<file path="src/rtl/dmem_arb_pkg.sv">
// Shared types for the two-requester data-memory arbiter.
// The state enum, the requester id type and a one-hot helper live here.
package dmem_arb_pkg;

  localparam int NREQ = 2;

  typedef logic req_id_t;

  typedef enum logic [1:0] {
    IDLE   = 2'd0,
    ACCESS = 2'd1,
    RESP   = 2'd2
  } arb_state_t;

  function automatic logic [NREQ-1:0] id_onehot(input req_id_t id);
    return id ? 2'b10 : 2'b01;
  endfunction

endpackage

</file>
<file path="src/rtl/dmem_rr_pick.sv">
// Combinational round-robin pick between two requesters.
// On a tie the requester that was not served last wins.
module dmem_rr_pick
  import dmem_arb_pkg::*;
(
  input  logic [NREQ-1:0] req,
  input  req_id_t         last,
  output logic            valid,
  output req_id_t         id
);

  assign valid = |req;
  assign id    = (&req) ? ~last : req[1];

endmodule

</file>
<file path="src/rtl/dmem_arbiter.sv">
// Round-robin arbiter and one-access sequencer for the 8-bit data memory.
// Each grant runs IDLE -> ACCESS -> RESP, so one access every three cycles.
module dmem_arbiter
  import dmem_arb_pkg::*;
#(
  parameter int AW = 8
) (
  input  logic            CLK,
  input  logic            Reset,
  input  logic [1:0]      Req,
  input  logic [1:0]      Write,
  input  logic [AW-1:0]   Addr0,
  input  logic [AW-1:0]   Addr1,
  input  logic [7:0]      WData0,
  input  logic [7:0]      WData1,
  output logic [1:0]      Ack,
  output logic [7:0]      RData,
  output logic            Busy,
  output logic [AW-1:0]   DataAddress,
  output logic            ReadMem,
  output logic            WriteMem,
  output logic [7:0]      DataIn,
  input  logic [7:0]      DataOut,
  output arb_state_t      dbg_state
);

  // Handshake: Req[i] is a valid command held stable until Ack[i]; the
  // command fields are sampled only on the IDLE edge that grants it, and a
  // Req still high in IDLE after its Ack counts as a fresh command.

  arb_state_t      state, next_state;
  logic            grant_valid;
  req_id_t         grant_id;
  req_id_t         id_q;
  req_id_t         last_q;
  logic [AW-1:0]   addr_q;
  logic            write_q;
  logic [7:0]      wdata_q;

  dmem_rr_pick u_pick (
    .req   (Req),
    .last  (last_q),
    .valid (grant_valid),
    .id    (grant_id)
  );

  always_ff @(posedge CLK) begin
    if (Reset) state <= IDLE;
    else       state <= next_state;
  end

  always_comb begin
    next_state = state;
    case (state)
      IDLE:    if (grant_valid) next_state = ACCESS;
      ACCESS:  next_state = RESP;
      RESP:    next_state = IDLE;
      default: next_state = IDLE;
    endcase
  end

  always_comb begin
    Ack      = '0;
    ReadMem  = 1'b0;
    WriteMem = 1'b0;
    case (state)
      ACCESS: begin
        ReadMem  = ~write_q;
        // A reset landing in the access cycle must not commit the store.
        WriteMem = write_q & ~Reset;
      end
      RESP:    Ack = id_onehot(id_q) & {NREQ{~Reset}};
      default: ;
    endcase
  end

  assign Busy        = (state != IDLE);
  assign DataAddress = addr_q;
  assign DataIn      = wdata_q;
  assign dbg_state   = state;

  always_ff @(posedge CLK) begin
    if (Reset) begin
      id_q    <= 1'b0;
      last_q  <= 1'b1;
      addr_q  <= '0;
      write_q <= 1'b0;
      wdata_q <= '0;
      RData   <= '0;
    end else begin
      if (state == IDLE && grant_valid) begin
        id_q    <= grant_id;
        addr_q  <= grant_id ? Addr1 : Addr0;
        write_q <= Write[grant_id];
        wdata_q <= grant_id ? WData1 : WData0;
      end
      if (state == ACCESS && !write_q) RData <= DataOut;
      if (state == RESP) last_q <= id_q;
    end
  end

endmodule

</file>
<file path="config.mk">
export PLATFORM = asap7
export DESIGN_NAME = dmem_arbiter
export DESIGN_NICKNAME = d
export VERILOG_FILES = /design/src/rtl/dmem_arb_pkg.sv /design/src/rtl/dmem_rr_pick.sv /design/src/rtl/dmem_arbiter.sv
export SDC_FILE = /design/constraint.sdc
export NUM_CORES = 1
export LEC_CHECK = 0
export ABC_CLOCK_PERIOD_IN_PS = 520
export BUFFER_PORTS_ARGS = -buffer_cell BUFx2_ASAP7_75t_R
export CAP_MARGIN = 15
export CORE_ASPECT_RATIO = 0.7
export CORE_UTILIZATION = 35
export CORNER = TC
export DETAILED_ROUTE_END_ITERATION = 8
export GPL_TIMING_DRIVEN = 0
export PLACE_DENSITY_LB_ADDON = 0.1
export SLEW_MARGIN = 20
export SYNTH_ARGS = -nofsm -noshare
export SYNTH_HDL_FRONTEND = slang
export SYNTH_SLANG_ARGS = --single-unit
</file>
<file path="constraint.sdc">
# times in ps, capacitances in fF
create_clock -name CLK -period 520 [get_ports CLK]
set_input_delay 156 -clock CLK [delete_from_list [all_inputs] [get_ports CLK]]
set_output_delay 156 -clock CLK [all_outputs]
set_load 5 [all_outputs]
</file>
### Word level (Yosys, flattened, before mapping)

Cells that the tools add are included.

* order comparisons: 1
* equal/unequal tests: 3
* mux-type cells: 11
* bitwise gates (word level): 5
* reduce and logical (&&, ||, !) cells: 7

Operator list (count)
* $mux 8: 2
* $mux 2: 3
* $mux 1: 5
* $pmux 2 s2: 1
* $not 1->1: 3
* $and 2x2->2: 1
* $eq 2x1->1 const B: 1
* $eq 2x2->1 const B: 1
* $logic_and 1x1->1: 2
* $logic_not 2->1: 1
* $lt 1x2->1 const B: 1
* $ne 2x2->1 const B: 1
* $reduce_and 2->1: 1
* $reduce_bool 2->1: 1
* $reduce_or 2->1: 1
* $and 1x1->1: 1
* $logic_not 1->1: 1

* register bits: 29
* input bits: 46
* output and inout bits: 31
* word-level logic and storage cells: 34

### Longest topological paths before layout

Gate-level depths: netlist of the first run.

* depth in word-level cells: 4
* gate-level depth with buffers: 6
* depth with buffers taken out: 4

### By module

Synthesis of the first run repeated with hierarchy kept, for this count alone.

* cell total of the unflattened synthesis: 184
* area total of the unflattened synthesis: 21.593 sq um

Modules (own cells, without submodules)
* dmem_arbiter: times used 1, cells an instance 181, area each 21.331 sq um, sequential area each 8.456 sq um
* dmem_rr_pick: times used 1, cells an instance 3, area each 0.262 sq um, sequential area each 0.000 sq um

### Worst setup path after synthesis of the first run

OpenSTA, ideal clock, no wires.

* path type: input to output
* from: in Reset
* to: out Ack[0]
* data arrival time: 262.9 ps
* required time: 364.0 ps
* setup slack: 101.1 ps
* cell stages on the path: 3
* cells stage by stage: INVx1 > BUFx2 > AND4x1

* longest elaborated chain between the ends: 3

RTL lines
* from (decl): line dmem_arbiter.sv:9 `input logic Reset,`
* $not 1->1: line dmem_arbiter.sv:72 `RESP: Ack = id_onehot(id_q) & {NREQ{~Reset}};`
* $and 2x2->2: line dmem_arbiter.sv:72
* $mux 2: line dmem_arbiter.sv:66 `case (state)`
* to (decl): line dmem_arbiter.sv:16 `output logic [1:0] Ack,`

Every way passes these cells.

### Final worst setup path of the first run

Ends and elaborated chain as after synthesis.

==> results of run 1 <==
## final cells by class
class	count	area [um2]
Tap cell	46	1.34
Multi-Input combinational cell	99	9.58
Fill cell	368	28.4
Sequential cell	29	8.46
Inverter	34	1.52
Timing Repair Buffer	76	5.54
Buffer	10	0.933
Clock buffer	8	0.583
## worst min-delay path by stage
| stage | from | end | slack [ps] | cells after the start |
|---|---|---|---|---|
| after detailed placement | RData[4] | RData[4] | 76 | 2 |
| after global routing | RData[1] | RData[1] | 79 | 2 |
| after CTS | RData[1] | RData[1] | 76 | 2 |
| final | RData[6] | RData[6] | 75 | 2 |
| after global placement | RData[7] | RData[7] | 75 | 2 |
| after floorplan | last_q | last_q | 74 | 2 |
## through the flow
stage | power (mW) | hold slack [ps] | util
detailed placement | 0.144 | 75.7 | 0.486
finish | 0.178 | 75.4 | 0.496
floorplan | 0.127 | 73.7 | -
global route | 0.184 | 79.0 | 0.496
CTS | 0.180 | 75.8 | 0.496
global placement | 0.144 | 75.4 | 0.486
## power breakdown
group	leakage, nW	internal (mW)	switching, mW	total (mW)
Clock	0.546	0.0154	0.0217	0.0371
Sequential	6.54	0.0754	0.00468	0.0801
Combinational	16.7	0.0292	0.0315	0.0607
Total	23.8	0.120	0.0579	0.178
## synth_stat cells, types with 2 or more instances
library cell	n
OAI21x1	2
BUFx6f	2
BUFx2	6
AO21x1	19
AND2x2	18
OR3x1	2
OR2x2	7
INVx1	32
DFFHQNx1	29
NAND2x1	19
OA211x2	25
INVx2	2
## layer usage
layer | global-route usage | vias to the layer above | routed length, um
M1 | - | 719 | -
M3 | 0.106 | 108 | 169
M2 | 0.142 | 791 | 202
M6 | 0 | 0 | 0
M4 | 0.0418 | 51 | 53
M5 | 0.0413 | 0 | 48
M7 | 0 | - | 0
## worst min-delay path: stages (launching register included)
cell and delay [ps]:
DFFHQNx1 51, INVx1 10, OA211x2 31
## sequential cells by signal, summed over array words and instances (netlist names)
name / cells
id_q: 1
dbg_state: 2
DataAddress: 8
RData: 8
DataIn: 8
last_q: 1
write_q: 1
## placed cells by master (no fill, tap or decap), drive strengths merged, types with 2 or more instances in the layout
cell,netlist,layout
BUF,10,94
INV,34,34
DFFHQN,29,29
OA211,25,25
NAND2,20,20
AO21,19,19
AND2,18,18
OR2,7,7
OR3,2,2
OAI21,2,2
## cells by family after synthesis
| family | synth area share |
|---|---|
| and+or+nand+nor | 0.222 |
| AOI/OAI and AO/OA | 0.246 |
| buffers and inverters | 0.120 |
| DFF | 0.413 |
==> flow_metrics.tcl, run 1 <==
set metrics [dict create \
    outcome "finished, final reports clean" \
    drc_errors 0 \
    area_growth_pct 36.4 \
    worst-path-stages 5 \
    drive_gt1_frac 0.578 \
    die_w_um 11.1 \
    io_pins 77 \
    wl_per_cell_um 1.57 \
    layout_setup_ws_ps 50.0 \
    synth_top_area_frac 0.413 \
    min-delay-path-class "flop to flop" \
    synth.avg_cell_area_um2 0.119 \
    synth_area_um2 20.5 \
    port_buffers 76 \
    fin_crit_sh 0.904 \
    maxCapViolations 0 \
    synth_area_leaders "DFFHQNx1 41%, OA211x2 14%, AO21x1 8.1%, NAND2x1 8.1%, AND2x2 7.7%" \
    power.density_nw_per_um2 6360 \
    synth_seq_cells 29 \
    clk_pin_slew_ps 27 \
    finalHoldViolations 0 \
    die_area_um2 93.6 \
    cts_resized 0 \
    grt-ovfl-total 0 \
    gp_congestion 0.523 \
    yosys.area.top_type "DFFHQNx1" \
    crit_fanout 10 \
    dp_slack_ps 47.9 \
    worstPathRequired_ps 364 \
    drtPass1Iterations 3 \
    crit_start "Reset" \
    fin_worst_skew_ps 3.55 \
    detailed_place_hpwl_um 377 \
    period_needed_ps 470 \
    clk_latency_ps 48 \
    crit_path_end "Ack[0]" \
    grt_pass1_wl_um 778 \
    syn-num-nets 218 \
    cts-htree-levels 2 \
    die_h_um 8.40 \
    rrSetupSlack_ps 281 \
    cts_hold_buf 0 \
    grt_pass1_vias 1749 \
    path_delay_family "buffers and inverters" \
    endpoint_kind "output pin" \
    vias 1669 \
    regToRegEndpoint "DataAddress[1]" \
    ant_nets 0 \
    ys_warn_count 1 \
    power_leakage_nw 23.8 \
    grt_max_degree 11 \
    cts_buffer_depth 2 \
    critPathMaxStageDelay_ps 42 \
    drt_iter0_markers 29 \
    crit_chain "BUFx2 > INVx1 > BUFx2 > AND4x1 > BUFx2" \
    initial_core_util 0.364 \
    ys.flop_type "DFFHQNx1" \
    diodes 0 \
    ir_worst_vdd_mv 2.05 \
    fin_tns_setup_ps 0 \
    path_buf_inv 4 \
    fp.coreArea_um2 56.3 \
    dp_cells 294 \
    root_buffer "BUFx2" \
    cts_made_buffers 5 \
    clock_sinks 29 \
    maxSlewHeadroom 0.772 \
    track_usage 0.0663 \
    crit_path_top_delay_cell "BUFx2" \
    critical_path_class "primary input to output pin" \
    layout.nets 301 \
    r2r_cells 6 \
    fmax_mhz 2130 \
    place_area_um2 27.4 \
    tightest_slew_ps 73.1 \
    postLayoutCellArea_um2 27.9 \
    drv_slew 0 \
    crit_top_cell "BUFx2" \
    critPathLaunchType "primary input" \
    instances_no_fill 302 \
    setup_viol 0 \
    cts_setup_buffers 0 \
    vias_per_cell 5.53 \
    seq_area_frac_synth 0.413 \
    rr_startpoint "dbg_state[1]" \
    synth_cells 172 \
    synth.distinct_cells 21 \
    postSynth.asyncResetShare 0 \
    worstPathArrival_ps 314 \
    num_rows 23 \
    grt_setup_unrepaired "no" \
    cts_tree "built" \
    finalWirelength_um 473 \
]
Power figures use the tool's default switching activity.
==> inputs of run 2 (changes only) <==
--- a/config.mk
+++ b/config.mk
@@ -14,6 +14,7 @@
 export DETAILED_ROUTE_END_ITERATION = 8
 export GPL_TIMING_DRIVEN = 0
 export PLACE_DENSITY_LB_ADDON = 0.1
+export REMOVE_ABC_BUFFERS = 1
 export SLEW_MARGIN = 20
 export SYNTH_ARGS = -nofsm -noshare
 export SYNTH_HDL_FRONTEND = slang
==> run 2 against run 1 <==
Combinational power down 4.6%. Utilization down 1.7 points. First-iteration DRC count up 41%. Wire length down 4.0%. Sequential share of layout area up 1.1 points. Critical path depth up 1. Register-to-register slack worse by 34 ps. Clock skew down 0.29 ps. Non-clock buffer count down 10. Clock-buffer cell count down 1. Hold slack about the same. Critical path type unchanged. Largest power group unchanged. Highest routed layer unchanged.
==> flow_metrics.tcl, run 2 (synthesis gave the netlist of run 1 again) <==
set metrics [dict create \
    cts_made_buffers 5 \
    multiInputGateArea_um2 9.59 \
    io_pins 77 \
    drive_gt1_frac 0.563 \
    p_comb_frac 0.332 \
    final.fill_count 346 \
    port_buffers 76 \
    fin_worst_skew_ps 3.26 \
    pwr-share-clk 0.210 \
    drtPass1Iterations 2 \
    crit_fanout 28 \
    maxSlewHeadroom 0.462 \
    power_leakage_nw 22.7 \
    grt_setup_unrepaired "no" \
    p_seq_frac 0.459 \
    min-delay-path-class "flop to flop" \
    fmax_mhz 2010 \
    final_common_cell "BUFx2" \
    cts_buffer_depth 2 \
    clock_sinks 29 \
    die_h_um 8.40 \
    clk_pin_slew_ps 26 \
    cts_setup_buffers 0 \
    grt_pass1_vias 1722 \
    clk_latency_ps 48 \
    switching_power_uw 56.8 \
    maxCapViolations 0 \
    fp.coreArea_um2 56.3 \
    finalHoldViolations 0 \
    layout.nets 291 \
    initial_core_util 0.364 \
    cts_hold_buf 0 \
    gp_congestion 0.505 \
    detailed_place_hpwl_um 328 \
    worstPathArrival_ps 343 \
    die_area_um2 93.6 \
    switching_share 0.325 \
    drc_errors 0 \
    internal_power_uw 118 \
    critical_path_class "primary input to output pin" \
    period_needed_ps 499 \
    seq_area_um2 8.46 \
    drt_iter0_markers 41 \
    vias 1687 \
    root_buffer "BUFx2" \
    fin_tns_setup_ps 0 \
    post-route-util 0.479 \
    power.density_nw_per_um2 6470 \
    endpoint_kind "output pin" \
    cts_resized 0 \
    final_cell_mix "82 x BUFx2, 32 x INVx1, 29 x DFFHQNx1, 25 x OA211x2, 19 x NAND2x1" \
    fin_crit_sh 0.959 \
    setup_viol 0 \
    area_growth_pct 31.8 \
    cts-htree-levels 2 \
    ant_nets 0 \
    grt_max_degree 37 \
    critPathLaunchType "primary input" \
    diodes 0 \
    vias_per_cell 5.80 \
    grt-ovfl-total 0 \
    cts_tree "built" \
    ir_worst_vdd_mv 2.21 \
    outcome "finished, final reports clean" \
    num_rows 23 \
    track_usage 0.0607 \
    drv_slew 0 \
    tightest_slew_ps 172 \
    grt_pass1_wl_um 718 \
    worstPathRequired_ps 364 \
    finalWirelength_um 454 \
    die_w_um 11.1 \
    wl_per_cell_um 1.56 \
]
-- run 2: cell count changes in the layout (fill, tap and decap cells not counted), sizes merged --
cell / change
BUF: -11
-- run 2: routing by layer --
layer,share of wire,up-vias,wire [um],track usage
M1,-,698,-,-
M2,0.44,829,200,0.136
M3,0.38,109,174,0.104
M4,0.088,51,40,0.0267
M5,0.086,0,39,0.0333
M6,0,0,0,0
M7,0,-,0,0
-- run 2: area by class of cell --
| cell class | instances | share of cell area |
|---|---|---|
| Clock buffer | 7 | 0.0205 |
| Tap cell | 46 | 0.0497 |
| Inverter | 34 | 0.0562 |
| Sequential cell | 29 | 0.313 |
| Multi-Input combinational cell | 99 | 0.355 |
| Timing Repair Buffer | 76 | 0.205 |
-- run 2: through the flow --
| stage | hold WS (ps) | power [mW] | instances | setup slack [ps] | cell area, um2 |
|---|---|---|---|---|---|
| after floorplan | 73.7 | 0.125 | 162 | 83.4 | 19.6 |
| after global placement | 75.9 | 0.142 | 284 | 16.8 | 26.4 |
| after detailed placement | 75.4 | 0.141 | 284 | 17.8 | 26.4 |
| after CTS | 75.4 | 0.176 | 291 | 17.6 | 27.0 |
| after global routing | 76.7 | 0.181 | 291 | 10.8 | 27.0 |
| final | 75.4 | 0.175 | 291 | 21.3 | 27.0 |
-- run 2: power groups by stage --
stage                     registers [mW]  clock network (mW)  logic, mW
after global routing              0.0805              0.0395     0.0606
after floorplan                   0.0824                   0     0.0423
after CTS                         0.0802              0.0371     0.0583
after global placement            0.0829                   0     0.0595
after detailed placement          0.0829                   0     0.0582
final                             0.0801              0.0367     0.0579
-- run 2: final timing paths --
check        cells after the start  slack, ps    startpoint             end
min                              2         75      RData[1]        RData[1]
min reg2reg                      2         75      RData[1]        RData[1]
max                              6         21         Reset        WriteMem
max reg2reg                      4        247  dbg_state[1]  DataAddress[0]
-- run 2: critical path, cell delays in order --
cell and delay, ps:
BUFx2 20, INVx1 73, AND3x1 45, NAND2x1 10
INVx1 9, BUFx2 27
